--- src/rtl/frame_seq.sv ---
// Frame sequencer between data_sync and the 3x3 filter core: tracks header geometry,
// walks row/col over accepted beats, drives prime/run/border phases and reports errors.
module frame_seq #(
  parameter int DIM_W       = 32,
  parameter int KERNEL      = 3,
  parameter int TIMEOUT_CYC = 1_000_000,
  parameter int FCNT_W      = 16
) (
  input  logic              clk,
  input  logic              rst,
  input  logic              hdr_vld,
  input  logic [DIM_W-1:0]  hdr_width,
  input  logic [DIM_W-1:0]  hdr_height,
  input  logic              pix_vld,
  output logic              pix_rdy,
  input  logic              line,
  input  logic              done,
  input  logic              filt_rdy,
  input  logic              abort,
  output logic              prime,
  output logic              filt_en,
  output logic              border,
  output logic              busy,
  output logic              frame_done,
  output logic              err_size,
  output logic              err_sync,
  output logic              err_timeout,
  output logic [FCNT_W-1:0] frame_cnt,
  output logic [2:0]        dbg_state
);

  typedef enum logic [2:0] {
    IDLE  = 3'd0,
    PRIME = 3'd1,
    RUN   = 3'd2,
    DONE  = 3'd3,
    ERR   = 3'd4
  } state_t;

  localparam int TMO_W = $clog2(TIMEOUT_CYC) + 1;
  localparam logic [DIM_W-1:0] ONE        = DIM_W'(1);
  localparam logic [DIM_W-1:0] KDIM       = DIM_W'(KERNEL);
  localparam logic [DIM_W-1:0] HALF       = DIM_W'(KERNEL / 2);
  localparam logic [DIM_W-1:0] PRIME_LAST = DIM_W'(KERNEL - 2);
  // The stall that makes the counter reach TIMEOUT_CYC-1 is the one that trips.
  localparam logic [TMO_W-1:0] TMO_TRIP   = TMO_W'(TIMEOUT_CYC - 2);

  state_t             state_q;
  logic [DIM_W-1:0]   w_q, h_q;
  logic [DIM_W-1:0]   col_q, row_q;
  logic [TMO_W-1:0]   tmo_q;
  logic [FCNT_W-1:0]  frame_cnt_q;
  logic               err_size_q, err_sync_q, err_timeout_q;

  logic               active;
  logic               beat;
  logic               last_col;
  logic               last_row;
  logic               end_frame;
  logic               sync_bad;
  logic               hdr_small;
  logic [DIM_W-1:0]   col_d, row_d;

  // Handshake: a beat transfers on any cycle where pix_vld and pix_rdy are both high;
  // pix_rdy depends only on the registered state, filt_rdy and abort.
  assign active  = (state_q == PRIME) || (state_q == RUN);
  assign pix_rdy = active & filt_rdy & ~abort;
  assign beat    = pix_vld & pix_rdy;

  assign last_col  = (col_q == w_q - ONE);
  assign last_row  = (row_q == h_q - ONE);
  assign end_frame = last_col & last_row;
  assign sync_bad  = (line != last_col) | (done != end_frame);
  assign hdr_small = (hdr_width < KDIM) | (hdr_height < KDIM);

  always_comb begin
    col_d = col_q + ONE;
    row_d = row_q;
    if (last_col) begin
      col_d = '0;
      row_d = row_q + ONE;
    end
  end

  always_ff @(posedge clk) begin
    if (rst) begin
      state_q       <= IDLE;
      w_q           <= '0;
      h_q           <= '0;
      col_q         <= '0;
      row_q         <= '0;
      tmo_q         <= '0;
      frame_cnt_q   <= '0;
      err_size_q    <= 1'b0;
      err_sync_q    <= 1'b0;
      err_timeout_q <= 1'b0;
    end else begin
      err_size_q    <= 1'b0;
      err_sync_q    <= 1'b0;
      err_timeout_q <= 1'b0;
      if (abort) begin
        // Abort outranks any beat, header or error arriving in the same cycle.
        state_q <= IDLE;
        col_q   <= '0;
        row_q   <= '0;
        tmo_q   <= '0;
      end else begin
        case (state_q)
          IDLE: begin
            if (hdr_vld) begin
              w_q <= hdr_width;
              h_q <= hdr_height;
              if (hdr_small) begin
                err_size_q <= 1'b1;
              end else begin
                state_q <= PRIME;
                col_q   <= '0;
                row_q   <= '0;
                tmo_q   <= '0;
              end
            end
          end
          PRIME, RUN: begin
            if (beat) begin
              if (sync_bad) begin
                err_sync_q <= 1'b1;
                state_q    <= ERR;
              end else begin
                col_q <= col_d;
                row_q <= row_d;
                tmo_q <= '0;
                if (state_q == PRIME && last_col && row_q == PRIME_LAST) begin
                  state_q <= RUN;
                end
                if (state_q == RUN && end_frame) begin
                  state_q     <= DONE;
                  frame_cnt_q <= frame_cnt_q + FCNT_W'(1);
                end
              end
            end else if (tmo_q == TMO_TRIP) begin
              err_timeout_q <= 1'b1;
              state_q       <= ERR;
            end else begin
              tmo_q <= tmo_q + TMO_W'(1);
            end
          end
          DONE: begin
            state_q <= IDLE;
          end
          ERR: begin
            state_q <= ERR;
          end
          default: begin
            state_q <= IDLE;
          end
        endcase
      end
    end
  end

  assign prime       = (state_q == PRIME);
  assign filt_en     = (state_q == RUN);
  assign busy        = active;
  assign frame_done  = (state_q == DONE);
  assign border      = (state_q == RUN) & ((col_q < HALF) | (col_q >= w_q - HALF));
  assign err_size    = err_size_q;
  assign err_sync    = err_sync_q;
  assign err_timeout = err_timeout_q;
  assign frame_cnt   = frame_cnt_q;
  assign dbg_state   = state_q;

endmodule

--- config.mk ---
export PLATFORM = asap7
export DESIGN_NAME = frame_seq
export DESIGN_NICKNAME = d
export VERILOG_FILES = /design/src/rtl/frame_seq.sv
export SDC_FILE = /design/constraint.sdc
export NUM_CORES = 1
export LEC_CHECK = 0
export ABC_AREA = 1
export BUFFER_PORTS_ARGS = -buffer_cell BUFx2_ASAP7_75t_R
export CAP_MARGIN = 10
export CORE_AREA = 1 1 27.7 27.9
export CORNER = TC
export DETAILED_ROUTE_END_ITERATION = 8
export DIE_AREA = 0 0 28.7 28.9
export PLACE_DENSITY = 0.48
export SLEW_MARGIN = 20
export SYNTH_ARGS = -nofsm -noshare
export SYNTH_HDL_FRONTEND = slang
export SYNTH_SLANG_ARGS = --single-unit
--- constraint.sdc ---
# times in ps, capacitances in fF
create_clock -name clk -period 560 [get_ports clk]
set_clock_uncertainty 10 [all_clocks]
set_input_delay 168 -clock clk [delete_from_list [all_inputs] [get_ports clk]]
set_output_delay 168 -clock clk [all_outputs]
set_load 5 [all_outputs]
==> results of run 1 <==
sequential cells by signal, indices dropped and copies added (netlist names):
signal	count
frame_cnt	16
h_q	32
row_q	32
tmo_q	21
err_size	1
col_q	32
err_timeout	1
err_sync	1
w_q	32
dbg_state	3
metrics by stage:
stage / cells / total power [W]
2_1_floorplan: 1879 / 0.000817
3_3_place_gp: 2296 / 0.000940
3_5_place_dp: 2296 / 0.000940
4_1_cts: 2329 / 0.00141
5_1_grt: 2383 / 0.00155
6_report: 2383 / 0.00151
final cells by class:
class                      instances  area (um^2)
tap                              248         7.23
clock inverter                     8         1.78
timing repair buffer             310         31.2
sequential                       171         49.9
multi-input combinational       1392          157
fill                            3562          446
clock buffer                      24         7.41
inverter                         230         10.2
layer usage:
layer	vias to the layer above	GRT usage, %
M2	9303	16.3
M5	0	1.95
M7	-	0
M4	101	1.73
M1	6614	-
M6	0	0
M3	513	18.5
report_power, final:
part / switching [W] / internal, W / total (W)
Sequential: 0.0000173 / 0.000384 / 0.000402
Clock: 0.000181 / 0.000295 / 0.000476
Combinational: 0.000348 / 0.000279 / 0.000627
Total: 0.000547 / 0.000958 / 0.00151
Yosys cell counts (30+ instances only):
library cell	instances
NAND3x1	115
AO21x1	30
AND2x2	55
BUFx2	66
AND3x1	71
NAND2x1	309
AOI21x1	129
NOR2x1	202
INVx1	230
OA21x2	107
DFFHQNx1	171
OA211x2	32
OAI21x1	112
XOR2x2	91
worst max-delay path by stage:
stage	startpoint	to	slack, ps	depth (start not counted)
detailed placement	w_q[9]	border	-36	15
global placement	w_q[9]	border	-31	15
global route	w_q[16]	border	-153	17
floorplan	w_q[1]	border	-13	15
finish	w_q[6]	border	-124	14
CTS	w_q[6]	border	-122	14
kinds of logic after synthesis:
family,Yosys count
simple gates,853
compound gates,422
buf+inv,317
flops,171
xor+xnor,112
fa+ha+maj,4
what timing repair did:
item                                    in CTS  in global routing
pin swaps                                    4                 66
endpoints found under the setup margin       2                 90
setup buffers                                1                 39
hold endpoints to repair                     0                  0
cloned                                       0                 15
resized for setup                            5                144
==> flow_summary.json, run 1 <==
{
  "netlist_top_cells_area": "DFFHQNx1 23%, NAND2x1 12%, NAND3x1 8.5%",
  "synth_compound_gate_area_share_pct": 21.6,
  "post_synth.cell_area_avg_um2": 0.116,
  "antenna_nets_post_route": 0,
  "synth.ff_latch_count": 171,
  "most-common-layout-cells": "278 x NAND2x1, 225 x INVx1, 192 x NOR2x1",
  "critPathMaxStageDelay_ps": 65,
  "start_kind": "flip-flop",
  "achievable-frequency_ghz": 1.46,
  "worstHoldEndpoint": "dbg_state[1]",
  "area_of_the_core_um2": 712,
  "insertion_delay_to_the_later_sink_of_the_worst_skew_pair_ps": 97,
  "floorplan.die.width_um": 28.7,
  "tritoncts": "built",
  "grt_first_pass_wirelength_um": 8260,
  "cts-htree-levels": 4,
  "r2r-start": "w_q[12]",
  "tightest_slew_ps": 139,
  "final_common_cell": "NAND2x1",
  "regToRegEndpoint": "row_q[25]",
  "pre_cts_ws_ps": -35.6,
  "fp.dieArea_um2": 829,
  "holdCritPathClass": "reg -> reg",
  "clock_tree.root_cell": "BUFx8",
  "failed_checks": "negative setup slack",
  "totalNegativeSetupSlack_ps": -1551,
  "die_height_um": 28.9,
  "synth_fa_ha_area_share_pct": 0.241,
  "worst_slew_margin_rel_pct": 56.6,
  "area_growth_pct": 21.7,
  "synthesized_area_um2": 218,
  "number_of_buffers_added_on_ports": 99,
  "run_status": "finished with violations",
  "timing.critical_path.max_delay_family": "compound AO/OA/AOI/OAI gates",
  "yosysUniqueCellTypes": 33,
  "drtPass1Iterations": 6,
  "worst_path_most_repeated_cell": "NAND2x1",
  "final_core_util_pct": 37.3,
  "cp_cell_sequence": "NAND2x1 > NOR2x1 > NAND2x1 > BUFx3 > XOR2x2 > XOR2x2 > NOR2x1 > OA211x2 > AO211x2 > AO21x1 > AO21x1 > NAND2x1 > AOI21x1 > BUFx3",
  "dp_hpwl_um": 4380,
  "top_reg_cell_synth": "DFFHQNx1",
  "fin_crit_sh_pct": 122,
  "synth_area_leader_cell": "DFFHQNx1",
  "rows": 99,
  "r2r_cells": 22,
  "routedWlPerCell_um": 2.39,
  "warning_count_from_the_yosys_run": 1,
  "grt_setup_unrepaired": "true",
  "largest_buffer_count_on_any_clock_path": 2,
  "gr_ovfl_total": 0,
  "num_io_pins": 100,
  "peakVddDrop_mv": 3.26,
  "main_combinational_cell_family_by_area_after_synthesis": "simple AND/OR/NAND/NOR gates",
  "final_hold_vio_count": 0,
  "holdBufCountCts": 0,
  "cts-buffers-inserted": 17,
  "drc": 0,
  "worstHoldStart": "dbg_state[1]",
  "crit_required_ps": 382,
  "power_leakage_nw": 246,
  "post_synth_xor_area_fraction_pct": 8.24,
  "critPathCaptureType": "output pin",
  "place_area_um2": 241,
  "finalWirelength_um": 5710,
  "final_design_area_no_fill_um2": 265,
  "final-max-slew-violation-count": 0,
  "syn_nets": 1951,
  "critical-path-slowest-cell": "DFFHQNx1",
  "initial_utilization_pct": 30.6,
  "pwr_density_cell_nw_per_um2": 5680,
  "critPathMaxFanout": 4,
  "final.setup.worst_slack_ps": -124,
  "vias_per_cell": 6.94,
  "final_net_count": 2194,
  "clk_pin_slew_ps": 15,
  "period_needed_ps": 684,
  "hold_slack_ps": 52.0,
  "layout-drive-gt1-share_pct": 34.7,
  "timing.reg2reg.setup_slack_ps": -25,
  "number_of_instances_in_the_synthesized_netlist": 1879,
  "detail_route.iter0.violations": 244,
  "grt_max_degree": 67,
  "gp_congestion": 0.580,
  "synth_top_area_share_pct": 22.9,
  "final-setup-viol-count": 100,
  "worstPathArrival_ps": 506,
  "clock_sink_count": 171,
  "hold-path-cell-count": 1,
  "yosys.area_share.simple_pct": 39.3,
  "wp_buf_inv": 2,
  "top_layer_used": "M5",
  "async_flop_share_pct": 0,
  "dr_wl_m3_um": 3120,
  "num_vias": 16500,
  "worstSetupPathType": "reg -> out",
  "synth-seq-area-share_pct": 22.9,
  "max_cap_viol": 0,
  "number_of_global_route_vias_before_repair": 15200,
  "diodes": 0,
  "grt_usage_pct": 8.01,
  "wirelength_m2_um": 2150,
  "wl_m4_um": 297
}
No activity file was read; power rests on OpenSTA's default activity.
==> run 2, diff against run 1 <==
TNS_END_PERCENT = 30   (was unset)
==> run 2 against run 1 <==
  * The run still ends with negative setup slack unresolved
  * Sequential power about the same
  * Fmax about the same
  * Count of clock-buffer cells in the layout unchanged
  * Utilization down 0.97 points
  * Final cell count down 0.76%
  * Clock power about the same
  * Worst setup slack worse by 0.53 ps
  * Global-route usage unchanged
  * Register-to-register slack about the same
  * Sequential cell count unchanged
  * First-iteration DRC count up 3.7%
  * Critical path depth unchanged
  * Largest power group unchanged
==> flow_summary.json, run 2 (synthesis gave the netlist of run 1 again) <==
{
  "area_of_the_core_um2": 712,
  "tritoncts": "built",
  "totalNegativeSetupSlack_ps": -1107,
  "clock_tree.root_cell": "BUFx8",
  "diodes": 0,
  "die_height_um": 28.9,
  "vias_per_cell": 6.88,
  "final_hold_vio_count": 0,
  "num_io_pins": 100,
  "grt_first_pass_wirelength_um": 8260,
  "fp.dieArea_um2": 829,
  "area_growth_pct": 18.5,
  "final.setup.worst_slack_ps": -124,
  "failed_checks": "negative setup slack",
  "gr_ovfl_total": 0,
  "wp_buf_inv": 2,
  "most-common-layout-cells": "292 x NAND2x1, 225 x INVx1, 192 x NOR2x1",
  "regToRegEndpoint": "col_q[7]",
  "critical-path-slowest-cell": "DFFHQNx1",
  "gp_congestion": 0.580,
  "largest_buffer_count_on_any_clock_path": 2,
  "cp_cell_sequence": "NAND2x1 > NOR2x1 > NAND2x1 > BUFx3 > XOR2x2 > XOR2x2 > NOR2x1 > OA211x2 > AO211x2 > AO21x1 > AO21x1 > NAND2x1 > AOI21x1 > BUFx3",
  "cts-htree-levels": 4,
  "grt_usage_pct": 8.01,
  "worst-path-stages": 14,
  "power_leakage_nw": 237,
  "peakVddDrop_mv": 3.00,
  "floorplan.die.width_um": 28.7,
  "fin_crit_sh_pct": 122,
  "grt_max_degree": 67,
  "drtPass1Iterations": 6,
  "timing.critical_path.max_delay_family": "compound AO/OA/AOI/OAI gates",
  "cts-buffers-inserted": 17,
  "initial_utilization_pct": 30.6,
  "period_needed_ps": 684,
  "final_common_cell": "NAND2x1",
  "critPathCaptureType": "output pin",
  "layout-drive-gt1-share_pct": 32.7,
  "place_inst": 2296,
  "final-setup-viol-count": 79,
  "max_cap_viol": 0,
  "finalWirelength_um": 5590,
  "wirelength_m2_um": 2130,
  "number_of_buffers_added_on_ports": 99,
  "routedWlPerCell_um": 2.36,
  "antenna_nets_post_route": 0,
  "tightest_slew_ps": 140,
  "final_cells": 2365,
  "detail_route.iter0.violations": 253,
  "num_vias": 16300,
  "critPathMaxFanout": 4,
  "clock_sink_count": 171,
  "rows": 99,
  "worstSetupEndpoint": "border",
  "holdCritPathClass": "reg -> reg",
  "final_net_count": 2176,
  "crit_required_ps": 382,
  "dr_wl_m3_um": 3070,
  "r2r_cells": 21,
  "achievable-frequency_ghz": 1.46,
  "r2r-start": "w_q[12]",
  "insertion_delay_to_the_later_sink_of_the_worst_skew_pair_ps": 97,
  "critPathMaxStageDelay_ps": 65,
  "worstSetupPathType": "reg -> out",
  "pwr_density_cell_nw_per_um2": 5650,
  "drc": 0,
  "start_kind": "flip-flop",
  "run_status": "finished with violations",
  "worst_slew_margin_rel_pct": 56.2,
  "worst_path_most_repeated_cell": "NAND2x1",
  "number_of_global_route_vias_before_repair": 15200,
  "wl_m4_um": 261,
  "final-max-slew-violation-count": 0,
  "grt_setup_unrepaired": "true",
  "dp_hpwl_um": 4380,
  "clk_pin_slew_ps": 15,
  "timing.reg2reg.setup_slack_ps": -26,
  "worstPathArrival_ps": 506,
  "pre_cts_ws_ps": -35.6,
  "cp-startpoint": "w_q[6]"
}
-- run 2: changes by cell type in the layout (fill, tap and decap cells not counted), sizes merged --
cell and change:
BUF -18
-- run 2: layout make-up --
cell class | count | area, um^2
inverter | 230 | 10.2
clock inverter | 8 | 1.78
clock buffer | 24 | 7.41
timing repair buffer | 292 | 27.6
sequential | 171 | 49.9
tap | 248 | 7.23
fill | 3564 | 453
multi-input combinational | 1392 | 154
-- run 2: worst min-delay path by stage --
| stage | depth (start not counted) | endpoint | start |
|---|---|---|---|
| floorplan | 1 | dbg_state[1] | dbg_state[1] |
| global placement | 1 | dbg_state[1] | dbg_state[1] |
| detailed placement | 1 | dbg_state[1] | dbg_state[1] |
| CTS | 1 | dbg_state[1] | dbg_state[1] |
| global route | 1 | dbg_state[1] | dbg_state[1] |
| finish | 1 | dbg_state[1] | dbg_state[1] |
-- run 2: power breakdown --
group	internal, W	switching, W	total (W)	leakage, nW
combinational	0.000251	0.000331	0.000581	186
sequential	0.000384	0.0000171	0.000401	37.8
clock	0.000295	0.000180	0.000476	12.9
-- run 2: repair_timing --
item                                   4_1_cts  5_1_grt
gates cloned                                 0        8
hold buffers                                 0        0
setup buffers                                1       28
gates resized for setup                      5       74
setup endpoints to repair                    2       90
endpoints found under the hold margin        0        0
pin swaps                                    4       38
-- run 2: metrics by stage --
stage | instance area [um^2] | util (%) | total power (W) | hold WS, ps
floorplan | 218 | - | 0.000817 | 47.5
global placement | 241 | 33.9 | 0.000940 | 50.7
detailed placement | 241 | 33.9 | 0.000940 | 51.1
CTS | 251 | 35.2 | 0.00141 | 51.8
global route | 258 | 36.3 | 0.00150 | 55.8
finish | 258 | 36.3 | 0.00146 | 52.0
-- run 2: layer usage --
layer | track usage, % | part of all wire [%]
M5 | 1.95 | 2.4
M6 | 0 | 0
M2 | 16.3 | 38
M4 | 1.73 | 4.7
M3 | 18.5 | 55
M7 | 0 | 0
==> run 3, diff against run 2 <==
CORE_AREA = 1 1 20.9 21.1   (was 1 1 27.7 27.9)
DIE_AREA = 0 0 21.9 22.1   (was 0 0 28.7 28.9)
PLACE_DENSITY = 0.76   (was 0.48)
==> run 3 against run 2 <==
  * The run still ends with negative setup slack unresolved
  * Worst setup slack gained 21 ps
  * First-iteration DRC count is 4.7% higher
  * Hold slack worse by 0.76 ps
  * Via count about the same
  * Clock power shrank 27%
  * Sequential share of layout area grew 1.0 points
  * Final cell count fell by 6.2%
  * Critical path depth is 3 higher
  * Register-to-register slack improved by 19 ps
  * Global-route usage grew 4.1 points
  * Design area decreased by 5.0%
  * Sequential power is essentially flat
  * Largest cell class unchanged
==> flow_summary.json, run 3 (synthesis gave the netlist of run 1 again) <==
{
  "run_status": "finished with violations",
  "failed_checks": "negative setup slack",
  "grt_setup_unrepaired": "true",
  "largest_buffer_count_on_any_clock_path": 2,
  "area_of_the_core_um2": 397,
  "layout-drive-gt1-share_pct": 30.4,
  "power.share.clock_pct": 27.1,
  "cts-htree-levels": 4,
  "final-max-slew-violation-count": 0,
  "finalWirelength_um": 4830,
  "pwr-share-seq_pct": 31.2,
  "num-fill-cells": 2098,
  "timing.reg2reg.setup_slack_ps": -7,
  "power_leakage_nw": 221,
  "worstPathArrival_ps": 485,
  "period_needed_ps": 663,
  "number_of_global_route_vias_before_repair": 15300,
  "wl_m4_um": 358,
  "gr_ovfl_total": 0,
  "totalNegativeSetupSlack_ps": -197,
  "start_kind": "flip-flop",
  "place_area_um2": 235,
  "final.setup.worst_slack_ps": -103,
  "final_cells": 2218,
  "place_inst": 2171,
  "cp_cell_sequence": "NAND2x1 > NOR2x1 > BUFx3 > NAND2x1 > NOR2x1 > NAND2x1 > NOR2x1 > OAI21x1 > NAND2x1 > NOR2x1 > NAND2x1 > NOR2x1 > INVx1 > OA21x2 > AND3x1 > AOI21x1 > BUFx3",
  "final-seq-area_um2": 49.9,
  "fp.dieArea_um2": 484,
  "r2r-start": "w_q[12]",
  "internal-power_w": 0.000806,
  "switching_share_pct": 37.3,
  "gp_congestion": 0.615,
  "fin_crit_sh_pct": 118,
  "num_vias": 16300,
  "peakVddDrop_mv": 1.99,
  "critical-path-slowest-cell": "DFFHQNx1",
  "num_io_pins": 100,
  "worst_slew_margin_rel_pct": 53.6,
  "regToRegEndpoint": "row_q[12]",
  "final_hold_vio_count": 0,
  "final_net_count": 2129,
  "dp_hpwl_um": 3850,
  "antenna_nets_post_route": 0,
  "grt_first_pass_wirelength_um": 7530,
  "critPathCaptureType": "output pin",
  "clock_tree.root_cell": "BUFx4",
  "routedWlPerCell_um": 2.18,
  "clk_pin_slew_ps": 17,
  "holdCritPathClass": "reg -> reg",
  "critPathMaxStageDelay_ps": 65,
  "achievable-frequency_ghz": 1.51,
  "drtPass1Iterations": 4,
  "grt_usage_pct": 12.1,
  "worstHoldEndpoint": "dbg_state[1]",
  "critPathMaxFanout": 4,
  "die_height_um": 22.1,
  "area_growth_pct": 12.5,
  "final-setup-viol-count": 36,
  "clock_sink_count": 171,
  "worstHoldStart": "dbg_state[1]",
  "wirelength_m2_um": 1640,
  "drc": 0,
  "initial_utilization_pct": 54.9,
  "multi_input_comb_area_um2": 153,
  "hold-path-cell-count": 1,
  "comb_power_share_pct": 41.7,
  "final_design_area_no_fill_um2": 245,
  "r2r_cells": 20,
  "power_switching_w": 0.000479,
  "holdBufCountCts": 0,
  "diodes": 0,
  "dr_wl_m3_um": 2700,
  "final_common_cell": "NAND2x1",
  "final_core_util_pct": 61.8,
  "grt_max_degree": 66,
  "insertion_delay_to_the_later_sink_of_the_worst_skew_pair_ps": 93,
  "pwr_density_cell_nw_per_um2": 5240,
  "worstSetupPathType": "reg -> out",
  "vias_per_cell": 7.33,
  "detail_route.iter0.violations": 265,
  "floorplan.die.width_um": 21.9,
  "cts-buffers-inserted": 17,
  "tightest_slew_ps": 148,
  "max_cap_viol": 0,
  "tritoncts": "built",
  "crit_required_ps": 382,
  "rows": 74,
  "number_of_buffers_added_on_ports": 99,
  "most-common-layout-cells": "305 x NAND2x1, 226 x INVx1, 196 x NOR2x1"
}
run 3: power groups by stage:
stage	sequential, W	combinational, W	clock (W)
detailed placement	0.000413	0.000508	0
global placement	0.000413	0.000504	0
finish	0.000401	0.000536	0.000348
CTS	0.000401	0.000517	0.000350
floorplan	0.000413	0.000404	0
global route	0.000401	0.000557	0.000361
run 3: per-layer routing:
metal	track usage [%]	vias to the layer above	share of wire (%)
M1	-	6496	-
M2	24.2	8883	34
M3	28.2	763	56
M4	2.98	118	7.4
M5	2.95	0	2.7
M6	0	0	0
M7	0	-	0
run 3: cell type report:
| class | instances | area share [%] |
|---|---|---|
| sequential | 171 | 20.3 |
| clock buffer | 26 | 2.18 |
| timing repair buffer | 245 | 8.85 |
| clock inverter | 6 | 0.202 |
| multi-input combinational | 1392 | 62.6 |
| tap | 148 | 1.76 |
| inverter | 230 | 4.13 |
run 3: worst max-delay path by stage:
stage | startpoint | endpoint | slack [ps] | cells past startpoint
6_report | w_q[16] | border | -103 | 17
5_1_grt | w_q[6] | border | -126 | 17
4_1_cts | w_q[12] | border | -108 | 17
3_5_place_dp | w_q[9] | border | -15 | 17
3_3_place_gp | w_q[9] | border | -7 | 15
2_1_floorplan | w_q[1] | border | -13 | 15
run 3: timing repair:
action / CTS / global route
setup buffers: 4 / 8
endpoints found under the hold margin: 0 / 0
pin swaps: 12 / 11
resized for setup: 11 / 34
endpoints found under the setup margin: 74 / 88
gates cloned: 1 / 2
run 3: critical path, delay by kind of cell, from the launching register on:
family	cells	cell delay [ps]
AO/OA/AOI/OAI	3	54
AND/OR/NAND/NOR	11	208
buffers and inverters	3	65
flip-flops	1	65
run 3: through the flow:
stage          power [W]  setup slack, ps  hold WS (ps)
6_report         0.00128             -103          51.3
5_1_grt          0.00132             -126          54.3
4_1_cts          0.00127             -108          51.0
3_5_place_dp    0.000921            -15.1          50.8
3_3_place_gp    0.000917            -7.02          49.8
2_1_floorplan   0.000817            -13.2          47.5
